`src/rtl/chase_pkg.sv`:
```
// chase_pkg: shared definitions for the LED chase monitor.
//   chase_state_t : monitor state (IDLE, TRACK, LOCKED, FAULT)
//   STEP_CNT_W    : width of the good-step counter
package chase_pkg;

    localparam int unsigned STEP_CNT_W = 16;

    typedef enum logic [1:0] {
        IDLE   = 2'd0,
        TRACK  = 2'd1,
        LOCKED = 2'd2,
        FAULT  = 2'd3
    } chase_state_t;

endpackage

```
`src/rtl/chase_monitor_if.sv`:
```
// chase_monitor_if: observed LED bus, clear control and monitor status.
//   clear       : synchronous clear request
//   led_in      : LED bus under observation
//   locked      : monitor is locked onto the rotation
//   err_onehot  : sticky, bus was not one-hot while tracking
//   err_step    : sticky, a change was not a 1-position left rotation
//   err_period  : sticky, a change came too soon after the previous one
//   position    : index of the lit LED
//   step_count  : number of good steps (wraps)
//   last_period : measured gap of the most recent good step
// master drives the bus and clear; slave is the monitor.
interface chase_monitor_if
    import chase_pkg::*;
#(
    parameter int unsigned WIDTH    = 8,
    parameter int unsigned PERIOD_W = 16
);

    localparam int unsigned IDX_W = $clog2(WIDTH);

    logic                  clear;
    logic [WIDTH-1:0]      led_in;
    logic                  locked;
    logic                  err_onehot;
    logic                  err_step;
    logic                  err_period;
    logic [IDX_W-1:0]      position;
    logic [STEP_CNT_W-1:0] step_count;
    logic [PERIOD_W-1:0]   last_period;

    modport master (
        output clear, led_in,
        input  locked, err_onehot, err_step, err_period,
        input  position, step_count, last_period
    );

    modport slave (
        input  clear, led_in,
        output locked, err_onehot, err_step, err_period,
        output position, step_count, last_period
    );

endinterface

```
`src/rtl/chase_onehot_decode.sv`:
```
// chase_onehot_decode: combinational one-hot check and bit-index decode.
//   bus       : WIDTH-bit input vector
//   is_onehot : exactly one bit of bus is set
//   index     : position of the set bit (meaningful only when is_onehot)
module chase_onehot_decode #(
    parameter  int unsigned WIDTH = 8,
    localparam int unsigned IDX_W = $clog2(WIDTH)
) (
    input  logic [WIDTH-1:0] bus,
    output logic             is_onehot,
    output logic [IDX_W-1:0] index
);

    always_comb begin
        is_onehot = $onehot(bus);
        index     = '0;
        for (int unsigned i = 0; i < WIDTH; i++) begin
            if (bus[i]) begin
                index = IDX_W'(i);
            end
        end
    end

endmodule

```
`src/rtl/chase_monitor.sv`:
```
// chase_monitor: receive-side checker for the one-hot rotating LED bus.
// Samples the bus every clock, checks for single-step left rotations no
// faster than TICKS_PER_STEP cycles apart, and reports lock status, sticky
// error flags, step count and measured step period.
//   clk   : clock (same domain as the chaser)
//   rst_n : asynchronous active-low reset
//   bus   : chase_monitor_if slave (clear, led_in in; status out)
module chase_monitor
    import chase_pkg::*;
#(
    parameter int unsigned WIDTH          = 8,
    parameter int unsigned TICKS_PER_STEP = 4,
    parameter int unsigned LOCK_STEPS     = 2,
    parameter int unsigned PERIOD_W       = 16
) (
    input  logic           clk,
    input  logic           rst_n,
    chase_monitor_if.slave bus
);

    localparam int unsigned IDX_W  = $clog2(WIDTH);
    localparam int unsigned GOOD_W = $clog2(LOCK_STEPS + 1);

    localparam logic [GOOD_W-1:0]   LOCK_TARGET = GOOD_W'(LOCK_STEPS);
    localparam logic [PERIOD_W-1:0] MIN_GAP     = PERIOD_W'(TICKS_PER_STEP);

    logic [WIDTH-1:0]      led_q;
    logic [WIDTH-1:0]      led_prev;
    logic [PERIOD_W-1:0]   gap_cnt;
    logic [PERIOD_W-1:0]   gap_cnt_nxt;
    logic [PERIOD_W-1:0]   gap_meas;
    chase_state_t          state;
    chase_state_t          state_nxt;
    logic [GOOD_W-1:0]     good_cnt;
    logic [GOOD_W-1:0]     good_cnt_nxt;
    logic [GOOD_W-1:0]     good_inc;
    logic                  first_pending;
    logic                  first_pending_nxt;
    logic                  err_onehot_q;
    logic                  err_onehot_nxt;
    logic                  err_step_q;
    logic                  err_step_nxt;
    logic                  err_period_q;
    logic                  err_period_nxt;
    logic [IDX_W-1:0]      position_q;
    logic [IDX_W-1:0]      position_nxt;
    logic [STEP_CNT_W-1:0] step_count_q;
    logic [STEP_CNT_W-1:0] step_count_nxt;
    logic [PERIOD_W-1:0]   last_period_q;
    logic [PERIOD_W-1:0]   last_period_nxt;

    logic                  dec_onehot;
    logic [IDX_W-1:0]      dec_index;
    logic                  change;
    logic                  rotation;
    logic                  v_onehot;
    logic                  v_step;
    logic                  v_period;
    logic                  violation;

    chase_onehot_decode #(
        .WIDTH (WIDTH)
    ) u_decode (
        .bus       (led_q),
        .is_onehot (dec_onehot),
        .index     (dec_index)
    );

    always_comb begin
        change   = (led_q != led_prev);
        rotation = (led_q == {led_prev[WIDTH-2:0], led_prev[WIDTH-1]});
        // Saturating gap+1: the cycle count since the previous change,
        // and also the free-running increment of the gap counter.
        gap_meas    = (&gap_cnt) ? gap_cnt : gap_cnt + 1'b1;
        gap_cnt_nxt = change ? '0 : gap_meas;
        v_onehot    = !dec_onehot;
        v_step      = change && !rotation;
        v_period    = change && !first_pending && (gap_meas < MIN_GAP);
        violation   = v_onehot || v_step || v_period;
        good_inc    = good_cnt + 1'b1;
    end

    always_comb begin
        state_nxt         = state;
        good_cnt_nxt      = good_cnt;
        first_pending_nxt = first_pending;
        err_onehot_nxt    = err_onehot_q;
        err_step_nxt      = err_step_q;
        err_period_nxt    = err_period_q;
        step_count_nxt    = step_count_q;
        last_period_nxt   = last_period_q;
        position_nxt      = dec_onehot ? dec_index : position_q;

        case (state)
            IDLE: begin
                if (dec_onehot) begin
                    state_nxt         = TRACK;
                    good_cnt_nxt      = '0;
                    first_pending_nxt = 1'b1;
                end
            end
            TRACK, LOCKED: begin
                if (violation) begin
                    state_nxt      = FAULT;
                    err_onehot_nxt = err_onehot_q | v_onehot;
                    err_step_nxt   = err_step_q   | v_step;
                    err_period_nxt = err_period_q | v_period;
                end else if (change) begin
                    // No violation plus a change means a good rotation.
                    step_count_nxt = step_count_q + 1'b1;
                    if (state == TRACK) begin
                        good_cnt_nxt = good_inc;
                        if (first_pending) begin
                            first_pending_nxt = 1'b0;
                        end else begin
                            last_period_nxt = gap_meas;
                        end
                        if (good_inc == LOCK_TARGET) begin
                            state_nxt = LOCKED;
                        end
                    end else begin
                        last_period_nxt = gap_meas;
                    end
                end
            end
            FAULT: begin
                state_nxt = FAULT;
            end
            default: begin
                state_nxt = IDLE;
            end
        endcase
    end

    always_ff @(posedge clk or negedge rst_n) begin
        if (!rst_n) begin
            led_q         <= '0;
            led_prev      <= '0;
            gap_cnt       <= '0;
            state         <= IDLE;
            good_cnt      <= '0;
            first_pending <= 1'b0;
            err_onehot_q  <= 1'b0;
            err_step_q    <= 1'b0;
            err_period_q  <= 1'b0;
            position_q    <= '0;
            step_count_q  <= '0;
            last_period_q <= '0;
        end else begin
            led_q    <= bus.led_in;
            // Also on clear: the reload keeps clear from creating a change.
            led_prev <= led_q;
            if (bus.clear) begin
                gap_cnt       <= '0;
                state         <= IDLE;
                good_cnt      <= '0;
                first_pending <= 1'b0;
                err_onehot_q  <= 1'b0;
                err_step_q    <= 1'b0;
                err_period_q  <= 1'b0;
                position_q    <= '0;
                step_count_q  <= '0;
                last_period_q <= '0;
            end else begin
                gap_cnt       <= gap_cnt_nxt;
                state         <= state_nxt;
                good_cnt      <= good_cnt_nxt;
                first_pending <= first_pending_nxt;
                err_onehot_q  <= err_onehot_nxt;
                err_step_q    <= err_step_nxt;
                err_period_q  <= err_period_nxt;
                position_q    <= position_nxt;
                step_count_q  <= step_count_nxt;
                last_period_q <= last_period_nxt;
            end
        end
    end

    assign bus.locked      = (state == LOCKED);
    assign bus.err_onehot  = err_onehot_q;
    assign bus.err_step    = err_step_q;
    assign bus.err_period  = err_period_q;
    assign bus.position    = position_q;
    assign bus.step_count  = step_count_q;
    assign bus.last_period = last_period_q;

endmodule

```
`src/flat_wrapper.sv`:
```
// flat-port wrapper written by rule: the top's interface ports become plain ports
module chase_monitor_flat import chase_pkg::*;
#(
    parameter int unsigned WIDTH          = 8,
    parameter int unsigned TICKS_PER_STEP = 4,
    parameter int unsigned LOCK_STEPS     = 2,
    parameter int unsigned PERIOD_W       = 16
)
  (clk, rst_n, bus_clear, bus_led_in, bus_locked, bus_err_onehot, bus_err_step, bus_err_period, bus_position, bus_step_count, bus_last_period);
  chase_monitor_if #(.WIDTH(WIDTH), .PERIOD_W(PERIOD_W)) bus_i ();
  input  logic clk;
  input  logic rst_n;
  input wire logic [$bits(bus_i.clear)-1:0] bus_clear;
  input wire logic [$bits(bus_i.led_in)-1:0] bus_led_in;
  output wire logic [$bits(bus_i.locked)-1:0] bus_locked;
  output wire logic [$bits(bus_i.err_onehot)-1:0] bus_err_onehot;
  output wire logic [$bits(bus_i.err_step)-1:0] bus_err_step;
  output wire logic [$bits(bus_i.err_period)-1:0] bus_err_period;
  output wire logic [$bits(bus_i.position)-1:0] bus_position;
  output wire logic [$bits(bus_i.step_count)-1:0] bus_step_count;
  output wire logic [$bits(bus_i.last_period)-1:0] bus_last_period;
  assign bus_i.clear = bus_clear;
  assign bus_i.led_in = bus_led_in;
  assign bus_locked = bus_i.locked;
  assign bus_err_onehot = bus_i.err_onehot;
  assign bus_err_step = bus_i.err_step;
  assign bus_err_period = bus_i.err_period;
  assign bus_position = bus_i.position;
  assign bus_step_count = bus_i.step_count;
  assign bus_last_period = bus_i.last_period;
  chase_monitor #(.WIDTH(WIDTH), .TICKS_PER_STEP(TICKS_PER_STEP), .LOCK_STEPS(LOCK_STEPS), .PERIOD_W(PERIOD_W)) u_core (.clk(clk), .rst_n(rst_n), .bus(bus_i));
endmodule
```
`config.mk`:
```
export PLATFORM = asap7
export DESIGN_NAME = chase_monitor_flat
export DESIGN_NICKNAME = d
export VERILOG_FILES = /design/src/rtl/chase_pkg.sv /design/src/rtl/chase_monitor_if.sv /design/src/rtl/chase_onehot_decode.sv /design/src/rtl/chase_monitor.sv /design/src/flat_wrapper.sv
export SDC_FILE = /design/constraint.sdc
export NUM_CORES = 1
export LEC_CHECK = 0
export BUFFER_PORTS_ARGS = -buffer_cell BUFx2_ASAP7_75t_R
export CAP_MARGIN = 30
export CELL_PAD_IN_SITES_DETAIL_PLACEMENT = 1
export CELL_PAD_IN_SITES_GLOBAL_PLACEMENT = 2
export CORE_ASPECT_RATIO = 0.5
export CORE_MARGIN = 1
export CORE_UTILIZATION = 43
export CORNER = TC
export CTS_CLUSTER_SIZE = 25
export DETAILED_ROUTE_END_ITERATION = 16
export PLACE_DENSITY_LB_ADDON = 0.1
export SYNTH_ARGS = -nofsm -noshare
export SYNTH_HDL_FRONTEND = slang
export SYNTH_HIERARCHICAL = 1
export SYNTH_MINIMUM_KEEP_SIZE = 0
export SYNTH_SLANG_ARGS = --single-unit
```
`constraint.sdc`:
```
# times in ps, capacitances in fF
create_clock -name clk -period 770 [get_ports clk]
set_input_delay 0 -clock clk [delete_from_list [all_inputs] [get_ports clk]]
set_output_delay 0 -clock clk [all_outputs]
set_load 2 [all_outputs]
```
# Word-level counts from Yosys, hierarchy flattened
# Index checks and enable logic that the tools add are counted.
word_totals:
  romBits: 0
  memories: 0
  ram_bits: 0
  latch_bits: 0
  input_bits: 11
  reg_bits: 75
op_classes:
  shift: 0
  div: 0
  order_cmp: 1
  multipliers: 0
  addsub: 10
  n_mux: 50
  reduce_logical: 21
  bitwise_logic: 3
  eq_ne: 16
ops:
  columns: ["op", "count"]
  rows:
  - ["$mux W16", 13]
  - ["$add A16 B1 Y16 const B", 2]
  - ["$mux W3", 8]
  - ["$mux W2", 11]
  - ["$lt A16 B3 Y1 const B", 1]
  - ["$reduce_and A16 Y1", 1]
  - ["$mux W1", 15]
  - ["$ne A4 B2 Y1 const B", 3]
  - ["$ne A3 B2 Y1 const B", 3]
  - ["$add A1 B1 Y2", 4]
  - ["$eq A8 B8 Y1", 1]
  - ["$ne A8 B8 Y1", 1]
  - ["$reduce_and A4 Y1", 2]
  - ["$reduce_bool A2 Y1", 4]
  - ["$eq A2 B2 Y1 const B", 3]
  - ["$ne A3 B3 Y1 const B", 2]
  - ["$pmux W2 S3", 1]
  - ["$reduce_and A5 Y1", 1]
  - ["$add A4 B2 Y4", 1]
  - ["$add A4 B3 Y4", 1]
  - ["$eq A4 B1 Y1 const B", 1]
  - ["$pmux W2 S2", 1]
  - ["$add A2 B2 Y3", 1]
  - ["$logic_and A1 B1 Y1", 3]
  - ["12 further kinds", 17]

# Logic depth before layout (Yosys ltp)
# Gate-level depths: netlist of run 1.
logic_depth:
  depth_word: 10
  ltp_mapped: 12

# Modules after synthesis
# The synthesis of run 1 kept the hierarchy.
modules_own_cells:
  columns: ["mod", "instances", "area_each_um2", "cells_each"]
  rows:
  - ["chase_monitor", 1, 60.070, 415]
  - ["chase_onehot_decode", 1, 2.129, 21]

# Worst setup path before layout of run 1
# No wires, ideal clock.
synth_timing:
  path_type: "reg2reg"
  start: "register u_core.led_q[3]"
  end: "register u_core.last_period_q[0], in the netlist u_core/bus.last_period[0]"
  stages_incl_launch_ff: 13
  setup_ps: 18.8
  arrival_time_ps: 459.9
  required_time_ps: 751.2
  slack_ps: 291.3
  path_cell_list: "DFFASRHQNx1 -> INVx1 -> FAx1 -> XNOR2x1 -> OA21x2 -> OR4x1 -> AOI21x1 -> BUFx2 -> AND4x1 -> OA31x2 -> BUFx3 -> OA21x2 -> OA21x2"
synth_between:
  elab_chain_cells: 9
synth_lines:
  columns: ["item", "line", "rtl"]
  rows:
  - ["start, declared", "chase_monitor.sv:27", "logic [WIDTH-1:0] led_q;"]
  - ["start signal, assigned", "chase_monitor.sv:150", "led_q <= bus.led_in;"]
  - ["$add A1 B1 Y2 (not written as such)", "chase_onehot_decode.sv:15", "is_onehot = $onehot(bus);"]
  - ["$add A4 B2 Y4 (not written as such)", "chase_onehot_decode.sv:15", null]
  - ["$add A4 B3 Y4 (not written as such)", "chase_onehot_decode.sv:15", null]
  - ["$eq A4 B1 Y1", "chase_onehot_decode.sv:15", null]
  - ["via u_core.dec_onehot", "chase_monitor.sv:52", "logic dec_onehot;"]
  - ["$logic_not A1 Y1", "chase_monitor.sv:76", "v_onehot = !dec_onehot;"]
  - ["$logic_or A1 B1 Y1 (2 in a row)", "chase_monitor.sv:79", "violation = v_onehot || v_step || v_period;"]
  - ["$ne A2 B2 Y1 (no source line)", null, null]
  - ["$reduce_and A4 Y1 (no source line)", null, null]
  - ["end signal, assigned", "chase_monitor.sv:174", "last_period_q <= last_period_nxt;"]
  - ["end, declared", "chase_monitor.sv:49", "logic [PERIOD_W-1:0] last_period_q;"]
# The timed path passes the listed nets, and every way through them passes these cells.
# A chain may end at the register's enable or synchronous reset.

# Worst setup path after layout of run 1
layout_timing:
  start: "register u_core.led_q[3]"
  end: "register u_core.step_count_q[3], in the netlist u_core/bus.step_count[3]"
layout_between:
  elab_chain_cells: 9
layout_lines:
  columns: ["item", "line", "rtl"]
  rows:
  - ["$add A1 B1 Y2 (not written as such)", "chase_onehot_decode.sv:15", null]
  - ["$add A4 B2 Y4 (not written as such)", "chase_onehot_decode.sv:15", null]
  - ["$add A4 B3 Y4 (not written as such)", "chase_onehot_decode.sv:15", null]
  - ["$eq A4 B1 Y1", "chase_onehot_decode.sv:15", null]
  - ["via u_core.dec_onehot", "chase_monitor.sv:52", null]
  - ["$logic_not A1 Y1", "chase_monitor.sv:76", null]
  - ["$logic_or A1 B1 Y1 (2 in a row)", "chase_monitor.sv:79", null]
  - ["$ne A2 B2 Y1 (no source line)", null, null]
  - ["$reduce_and A3 Y1 (no source line)", null, null]
  - ["end signal, assigned", "chase_monitor.sv:173", "step_count_q <= step_count_nxt;"]
  - ["end, declared", "chase_monitor.sv:47", "logic [STEP_CNT_W-1:0] step_count_q;"]
# The timed path passes the listed nets, and every way through them passes these cells.

==> results of run 1 <==
[worst paths after layout]
path                                      startpoint                        end  slack [ps]  cells past startpoint
min                                    bus_led_in[2]            u_core/led_q[2]           3                      5
min in group asynchronous                      rst_n         u_core/gap_cnt[14]          11                      6
min reg2reg                u_core/bus.step_count[14]  u_core/bus.step_count[14]          56                      1
max in group asynchronous                      rst_n  u_core/bus.step_count[12]         687                      6
max reg2reg                          u_core/led_q[3]   u_core/bus.step_count[3]         172                     10
max                                  u_core/led_q[3]   u_core/bus.step_count[3]         172                     10
[registers in the layout, indices dropped and copies added (netlist names)]
| signal | count |
|---|---|
| u_core/bus.position | 3 |
| u_core/bus.err_step | 1 |
| u_core/state | 2 |
| u_core/bus.step_count | 16 |
| u_core/bus.last_period | 16 |
| u_core/first_pending | 1 |
| u_core/led_q | 8 |
| u_core/good_cnt | 2 |
| u_core/bus.err_onehot | 1 |
| u_core/bus.err_period | 1 |
| u_core/gap_cnt | 16 |
| u_core/led_prev | 8 |
[layout make-up]
type,count,share of cell area [%]
Multi-Input combinational cell,277,39.1
Tie cell,75,4.38
Sequential cell,75,38.0
Clock inverter,2,0.214
Clock buffer,14,2.37
Timing Repair Buffer,95,9.75
Tap cell,62,2.41
Inverter,66,3.85
[metrics by stage]
stage          area [sq um]  instances
5_1_grt                74.9        666
3_5_place_dp           69.8        606
6_report               74.9        666
3_3_place_gp           69.3        605
4_1_cts                74.8        665
2_1_floorplan          65.4        510
[metal layers]
layer | routed length [um] | vias to the layer above
M2 | 578 | 2528
M6 | 0 | 0
M1 | - | 1698
M5 | 25 | 0
M3 | 602 | 133
M4 | 72 | 31
M7 | 0 | -
[worst reg2reg max path, stage delays in order (launching register included)]
cell and delay, ps:
DFFASRHQNx1 72, INVx1 30, FAx1 87, XNOR2x1 42
OA21x2 29, OR4x1 39, AOI21x1 44, AND4x2 51
OA31x2 60, NAND2x1 79, OAI22x1 43
[kinds of logic after synthesis]
kind of cell               Yosys count  share of synthesized area, %
DFF                                 75                          45.7
xor gates and xnor gates            21                          5.44
other                                1                        0.0703
AOI/OAI and AO/OA                   98                          17.7
and+or+nand+nor                    156                          23.4
buffers and inverters               83                          7.17
adders and majority gates            2                         0.539
[power by group through the flow]
stage,sequential (mW),combinational [mW],clock [mW]
after floorplan,0.0805,0.0298,0
after global placement,0.0830,0.0345,0
after detailed placement,0.0829,0.0355,0
after CTS,0.0807,0.0391,0.0866
after global routing,0.0810,0.0415,0.0899
final,0.0807,0.0393,0.0856
[layout by cell type (no fill, tap or decap), types with 11 or more instances in the layout]
master       synthesis  final
OR3x1               22     22
NAND2x1             21     21
NOR2x1              27     27
XNOR2x2             17     17
AND2x2              35     35
OA21x2              26     26
TIEHIx1              1     75
OAI22x1             12     12
INVx1               66     66
BUFx2               10     94
OR2x2               11     11
DFFASRHQNx1         75     75
AO21x1              32     32
==> results.yml, run 1 <==
synth:
  netlist_top_cells_area: "DFFASRHQNx1 (46%), AND2x2 (4.9%), INVx1 (4.6%)"
  yosys.area.top_type: "DFFASRHQNx1"
  synth_ff_type: "DFFASRHQNx1"
  synth_seq_cells: 75
  async_reset_ff_share_pct: 100
  synth_area_sq_um: 62.2
  syn_inst: 436
  ys_warn_count: 34
  synthTopCellsByCount: "DFFASRHQNx1 (75), INVx1 (66), AND2x2 (35), AO21x1 (32), NOR2x1 (27)"
  synth_top_area_share_pct: 45.7
  yosysMostFrequentCell: "DFFASRHQNx1"
  synth_cell_types: 40
  avgSynthCellArea_sq_um: 0.143
  yosysSeqAreaShare_pct: 45.7
worst_setup_path:
  criticalPathCategory: "reg -> reg"
  critPathMaxFanout: 20
  worst_path_max_delay_cell: "FAx1"
  crit_path_start_kind: "register"
  crit_family: "compound AO/OA/AOI/OAI gates"
  cp_cell_sequence: "INVx1 > FAx1 > XNOR2x1 > OA21x2 > OR4x1 > AOI21x1 > AND4x2 > OA31x2 > NAND2x1 > OAI22x1"
  crit_buf_inv: 1
  max_stage_delay_ps: 87
  cp.arrival_ps: 640
  required_ps: 812
  endpoint_kind: "register"
power:
  internal-power_mw: 0.138
  power_frac_seq_pct: 39.2
  clkPwrFrac_pct: 41.7
  p_leak_nw: 56.4
  power_frac_comb_pct: 19.1
  power.density_nw_per_um2: 2740
  swShare_pct: 32.7
  power.switching_mw: 0.0671
  ir_drop_uv: 785
  finalPower_mw: 0.206
timing:
  maxClockFrequency_ghz: 1.67
  tightest_slew_ps: 208
  setup-violations-final: 0
  skew_ps: 5.19
  fin_setup_tns_ps: 0
  maxSlewViolCount: 0
  hold_ws_ps: 3.14
  rsz0062_at_grt: "no"
  relSlewSlack_pct: 35.0
  fin_crit_sh_pct: 77.7
  hold_violations: 0
  timing.final.ws_setup_ps: 172
  period_needed_ps: 598
floorplan:
  die_area_sq_um: 200
  fp.coreArea_sq_um: 142
  ios: 50
  die_w_um: 19.0
  fp-row-count: 31
  dieHeight_um: 10.5
  start_util_pct: 43.8
placed_design:
  hpwl_um: 853
  dp_slack_ps: 180
  gp_congestion: 0.544
  io_buffers: 49
run:
  max_cap_viol_count: 0
clock_tree:
  holdBufCountCts: 43
  cts_resized: 0
  cts_buffer_depth: 2
  htreeDepth: 3
  cts_made_buffers: 9
  numClockSinks: 75
  cts_tree: "done"
  cts_setup_buffers: 0
  clock_latency_ps: 64
  root_buffer: "BUFx4"
  clk_pin_slew_ps: 25
grt:
  grt_first_pass_wirelength_mm: 2.08
  m4_usage_pct: 2.74
  overflow: 0
  grt_max_degree: 42
  grtUsagem2_pct: 19.1
  grt_pass1_vias: 4277
  grt_busiest_layer: "M2"
  grt_usage_pct: 8.06
  grt_util_m3_pct: 15.9
routing:
  drc_errors: 0
  drtIter0Drc: 75
  totalWireLength_mm: 1.28
  vias_per_cell: 6.59
  drtAntennaViolNets: 0
  vias: 4390
  wl_per_cell_um: 1.92
  drt_first_pass_iters: 3
layout:
  nets: 611
  drive_gt1_share_pct: 36.6
  n_antenna_cell: 0
  register_area_sq_um: 28.4
  areaGrowthSynthToFinish_pct: 20.4
  final_util_pct: 52.8
  fillerInstances: 1014
  multi_input_area_sq_um: 29.3
outcome:
  status: "finished, final reports clean"
min_path:
  hold_class: "in -> reg"
(Power assumes the default switching activity.)
==> run 2: changes to the inputs <==
CORE_UTILIZATION = 40   (was 43)
clock period = 565 ps   (was 770 ps; I/O delays follow)
==> run 2 against run 1 <==
  * Worst setup slack got worse by 110 ps
  * Via count fell by 1.1%
  * Critical path depth did not move
  * Non-clock buffer count rose by 5
  * Clock skew rose by 0.31 ps
  * Largest power group is now registers
==> results.yml, run 2 (synthesized netlist as in run 1, its figures left out) <==
power:
  finalPower_mw: 0.258
  power.switching_mw: 0.0908
  internal-power_mw: 0.168
  clkPwrFrac_pct: 37.0
  power_frac_comb_pct: 20.5
  power_frac_seq_pct: 42.5
  swShare_pct: 35.1
  ir_drop_uv: 1250
  p_leak_nw: 56.1
  power.density_nw_per_um2: 3460
routing:
  wl_m3_um: 577
  vias_per_cell: 6.46
  drtIter0Drc: 77
  wl_per_cell_um: 1.92
  drc_errors: 0
  totalWireLength_mm: 1.29
  top_layer: "M5"
  vias: 4341
  drt_first_pass_iters: 4
  drtAntennaViolNets: 0
  m2_length_um: 610
  route.m4.wl_um: 81
min_path:
  hold_class: "in -> reg"
placed_design:
  io_buffers: 49
  gp_congestion: 0.531
  hpwl_um: 881
floorplan:
  ios: 50
  fp-row-count: 32
  start_util_pct: 40.9
  dieHeight_um: 10.8
  die_w_um: 19.6
  fp.coreArea_sq_um: 152
  die_area_sq_um: 212
layout:
  layout_commonest_cell: "BUFx2"
  final_util_pct: 49.1
  nets: 616
  n_antenna_cell: 0
  areaGrowthSynthToFinish_pct: 20.0
  mostFrequentLayoutCells: "BUFx2 (95), DFFASRHQNx1 (75), TIEHIx1 (75)"
  drive_gt1_share_pct: 37.0
timing:
  relSlewSlack_pct: 40.8
  fin_crit_sh_pct: 88.8
  skew_ps: 5.50
  maxSlewViolCount: 0
  period_needed_ps: 502
  hold_violations: 0
  tightest_slew_ps: 189
  fin_setup_tns_ps: 0
  rsz0062_at_grt: "no"
  setup-violations-final: 0
  maxClockFrequency_ghz: 1.99
worst_setup_path:
  crit_family: "simple AND/OR/NAND/NOR gates"
  crit_buf_inv: 1
  critPathMaxFanout: 13
  cp.arrival_ps: 544
  cp_cell_sequence: "INVx1 > FAx1 > XNOR2x1 > OA21x2 > OR4x1 > AOI21x1 > AND4x2 > OA31x2 > NAND2x1 > OAI22x1"
  endpoint_kind: "register"
  criticalPathCategory: "reg -> reg"
  max_stage_delay_ps: 84
  crit_path_start_kind: "register"
  required_ps: 607
  worst_path_max_delay_cell: "FAx1"
clock_tree:
  htreeDepth: 3
  numClockSinks: 75
  clock_latency_ps: 64
  cts_made_buffers: 9
  cts_buffer_depth: 2
  cts_tree: "done"
  cts_setup_buffers: 0
  clk_pin_slew_ps: 26
  root_buffer: "BUFx4"
grt:
  overflow: 0
  grt_usage_pct: 7.87
  grt_max_degree: 42
  grt_first_pass_wirelength_mm: 2.12
  grt_pass1_vias: 4105
outcome:
  status: "finished, final reports clean"
run:
  max_cap_viol_count: 0
## run 2: changes by cell type in the layout (fill, tap and decap cells not counted)
cell,change
INVx4,+1
BUFx6f,+1
BUFx10,-3
INVx3,+1
BUFx2,+1
BUFx24,-1
BUFx3,+4
## run 2: area by class of cell
type | count | area [sq um]
clock inverters | 4 | 0.321
fillers | 1087 | 77.4
clock buffers | 11 | 1.17
repair buffers | 100 | 7.44
inverters | 66 | 2.89
flip-flops and latches | 75 | 28.4
well taps | 64 | 1.87
tie cells | 75 | 3.28
multi-input cells | 277 | 29.3
## run 2: repair_timing
item                                   in CTS  in global routing
gates resized for setup                     0                  0
hold buffers                               44                  1
endpoints found under the hold margin      54                  3
## run 2: worst paths after layout
kind                                      startpoint                         to  slack (ps)  depth (start not counted)
hold reg to reg            u_core/bus.step_count[14]  u_core/bus.step_count[14]          57                          1
hold / removal                             bus_clear        u_core/bus.err_step           3                          3
setup reg to reg                     u_core/led_q[3]   u_core/bus.step_count[4]          63                         10
setup / recovery                     u_core/led_q[3]   u_core/bus.step_count[4]          63                         10
max in group asynchronous                      rst_n         u_core/gap_cnt[13]         486                          5
min in group asynchronous                      rst_n         u_core/good_cnt[0]          15                          5
## run 2: worst reg2reg max path, stage delays in order, from the launching register on
cell and delay (ps):
DFFASRHQNx1 72, INVx1 29, FAx1 84, XNOR2x1 41, OA21x2 29, OR4x1 39
AOI21x1 22, AND4x2 38, OA31x2 32, NAND2x1 56, OAI22x1 38
## run 2: per-layer routing
layer  GRT usage, %  up-vias
M6                0        0
M4             2.43       33
M7                0        -
M1                -     1707
M3             14.5      156
M5             1.66        0
M2             19.9     2445
## run 2: power by group through the flow
stage / Combinational [mW] / Clock, mW / Sequential (mW)
floorplan: 0.0406 / 0 / 0.110
global placement: 0.0473 / 0 / 0.113
detailed placement: 0.0477 / 0 / 0.113
CTS: 0.0528 / 0.0981 / 0.110
global route: 0.0561 / 0.102 / 0.110
finish: 0.0529 / 0.0956 / 0.110
## run 2: stage by stage
stage	setup slack (ps)	cell area, sq um	hold slack, ps	std cells
floorplan	86.3	65.4	-21.2	510
global placement	74.5	69.9	5.39	612
detailed placement	67.5	69.9	5.47	612
CTS	60.5	74.6	0.137	671
global route	45.2	74.6	5.11	672
finish	63.4	74.6	3.20	672
==> run 3: changes to the inputs <==
clock period = 575 ps   (was 565 ps; I/O delays follow)
==> run 3 against run 2 <==
  * Core utilization rose by 0.19 points
  * Clock skew increased by 0.23 ps
  * Hold slack improved by 2.0 ps
  * Cell count did not move
  * Routed wire length is 0.93% higher
  * Clock power increased by 18%
==> results.yml, run 3 (synthesized netlist as in run 1, its figures left out) <==
layout:
  layout_commonest_cell: "BUFx2"
  register_area_sq_um: 28.4
  mostFrequentLayoutCells: "BUFx2 (94), DFFASRHQNx1 (75), TIEHIx1 (75)"
  n_antenna_cell: 0
  post-route-cell-area_sq_um: 74.9
  multi_input_area_sq_um: 29.3
  areaGrowthSynthToFinish_pct: 20.5
  final_util_pct: 49.3
  nets: 615
  drive_gt1_share_pct: 37.0
  fillerInstances: 1059
timing:
  rsz0062_at_grt: "no"
  period_needed_ps: 510
  skew_ps: 5.74
  fin_crit_sh_pct: 88.6
  tightest_slew_ps: 213
  fin_setup_tns_ps: 0
  maxSlewViolCount: 0
  relSlewSlack_pct: 33.4
  maxClockFrequency_ghz: 1.96
  setup-violations-final: 0
  hold_violations: 0
  hold_ws_ps: 5.18
routing:
  drt_first_pass_iters: 3
  wl_per_cell_um: 1.94
  vias_per_cell: 6.67
  drc_errors: 0
  drtIter0Drc: 99
  vias: 4482
  drtAntennaViolNets: 0
  totalWireLength_mm: 1.31
min_path:
  hp-start: "bus_clear"
  hold_class: "in -> reg"
clock_tree:
  clk_pin_slew_ps: 26
  htreeDepth: 3
  cts_resized: 0
  cts_made_buffers: 9
  cts_setup_buffers: 0
  cts_tree: "done"
  numClockSinks: 75
  root_buffer: "BUFx4"
  cts_buffer_depth: 2
  clock_latency_ps: 66
worst_setup_path:
  crit_path_start_kind: "register"
  cp-startpoint: "u_core/led_q[3]"
  cp.arrival_ps: 553
  criticalPathCategory: "reg -> reg"
  critPathMaxFanout: 13
  endpoint_kind: "register"
  required_ps: 618
  timing.rr.start: "u_core/led_q[3]"
outcome:
  status: "finished, final reports clean"
placed_design:
  hpwl_um: 886
  io_buffers: 49
  gp_congestion: 0.532
  post_dp_cell_area_sq_um: 69.8
grt:
  grt_usage_pct: 7.89
  grt_pass1_vias: 4197
  grt_first_pass_wirelength_mm: 2.12
  overflow: 0
  grt_max_degree: 42
floorplan:
  start_util_pct: 40.9
  die_w_um: 19.6
  fp.coreArea_sq_um: 152
  ios: 50
  fp-row-count: 32
  dieHeight_um: 10.8
  die_area_sq_um: 212
power:
  p_leak_nw: 56.7
  ir_drop_uv: 1110
  power.density_nw_per_um2: 3640
run:
  max_cap_viol_count: 0
==> run 3: stage by stage <==
stage	instances	setup slack, ps	power (mW)
finish	672	65.5	0.272
detailed placement	611	73.6	0.158
global placement	611	81.8	0.157
global route	672	46.3	0.282
CTS	672	67.2	0.273
floorplan	510	96.3	0.148
==> run 3: layout make-up <==
| class | count | area share, % |
|---|---|---|
| Clock inverter | 4 | 0.486 |
| Inverter | 66 | 3.85 |
| Tap cell | 64 | 2.49 |
| Timing Repair Buffer | 99 | 9.81 |
| Tie cell | 75 | 4.38 |
| Clock buffer | 12 | 2.00 |
| Sequential cell | 75 | 37.9 |
| Multi-Input combinational cell | 277 | 39.0 |
==> run 3: per-layer routing <==
| layer | GRT usage (%) | vias up | wire length [um] |
|---|---|---|---|
| M6 | 0 | 0 | 0 |
| M2 | 19.9 | 2578 | 616 |
| M7 | 0 | - | 0 |
| M3 | 14.3 | 166 | 581 |
| M4 | 2.74 | 33 | 85 |
| M1 | - | 1705 | - |
| M5 | 1.58 | 0 | 21 |
==> run 3: critical path, cell delays in order, from the launching register on <==
cell	delay [ps]
DFFASRHQNx1	72
INVx1	30
FAx1	84
XNOR2x1	42
OA21x2	29
OR4x1	39
AOI21x1	23
AND4x2	38
OA31x2	31
NAND2x1	54
OAI22x1	37
==> run 3: what timing repair did <==
item,4_1_cts,5_1_grt
hold buffers,45,0
hold endpoints to repair,47,0
endpoints found under the setup margin,0,0
==> run 3: power breakdown <==
group / switching (mW) / total [mW] / internal (mW)
registers: 0.00677 / 0.108 / 0.101
logic: 0.0271 / 0.0518 / 0.0246
clock network: 0.0607 / 0.113 / 0.0522
==> run 3: worst paths after layout <==
| kind | to | slack [ps] | cells past startpoint |
|---|---|---|---|
| worst min register to register | u_core/bus.step_count[14] | 58 | 1 |
| max in group asynchronous | u_core/gap_cnt[13] | 510 | 5 |
| worst min-delay path | u_core/bus.err_step | 5 | 3 |
| worst max register to register | u_core/bus.step_count[4] | 65 | 10 |
| min in group asynchronous | u_core/bus.position[1] | 9 | 5 |
| worst max-delay path | u_core/bus.step_count[4] | 65 | 10 |
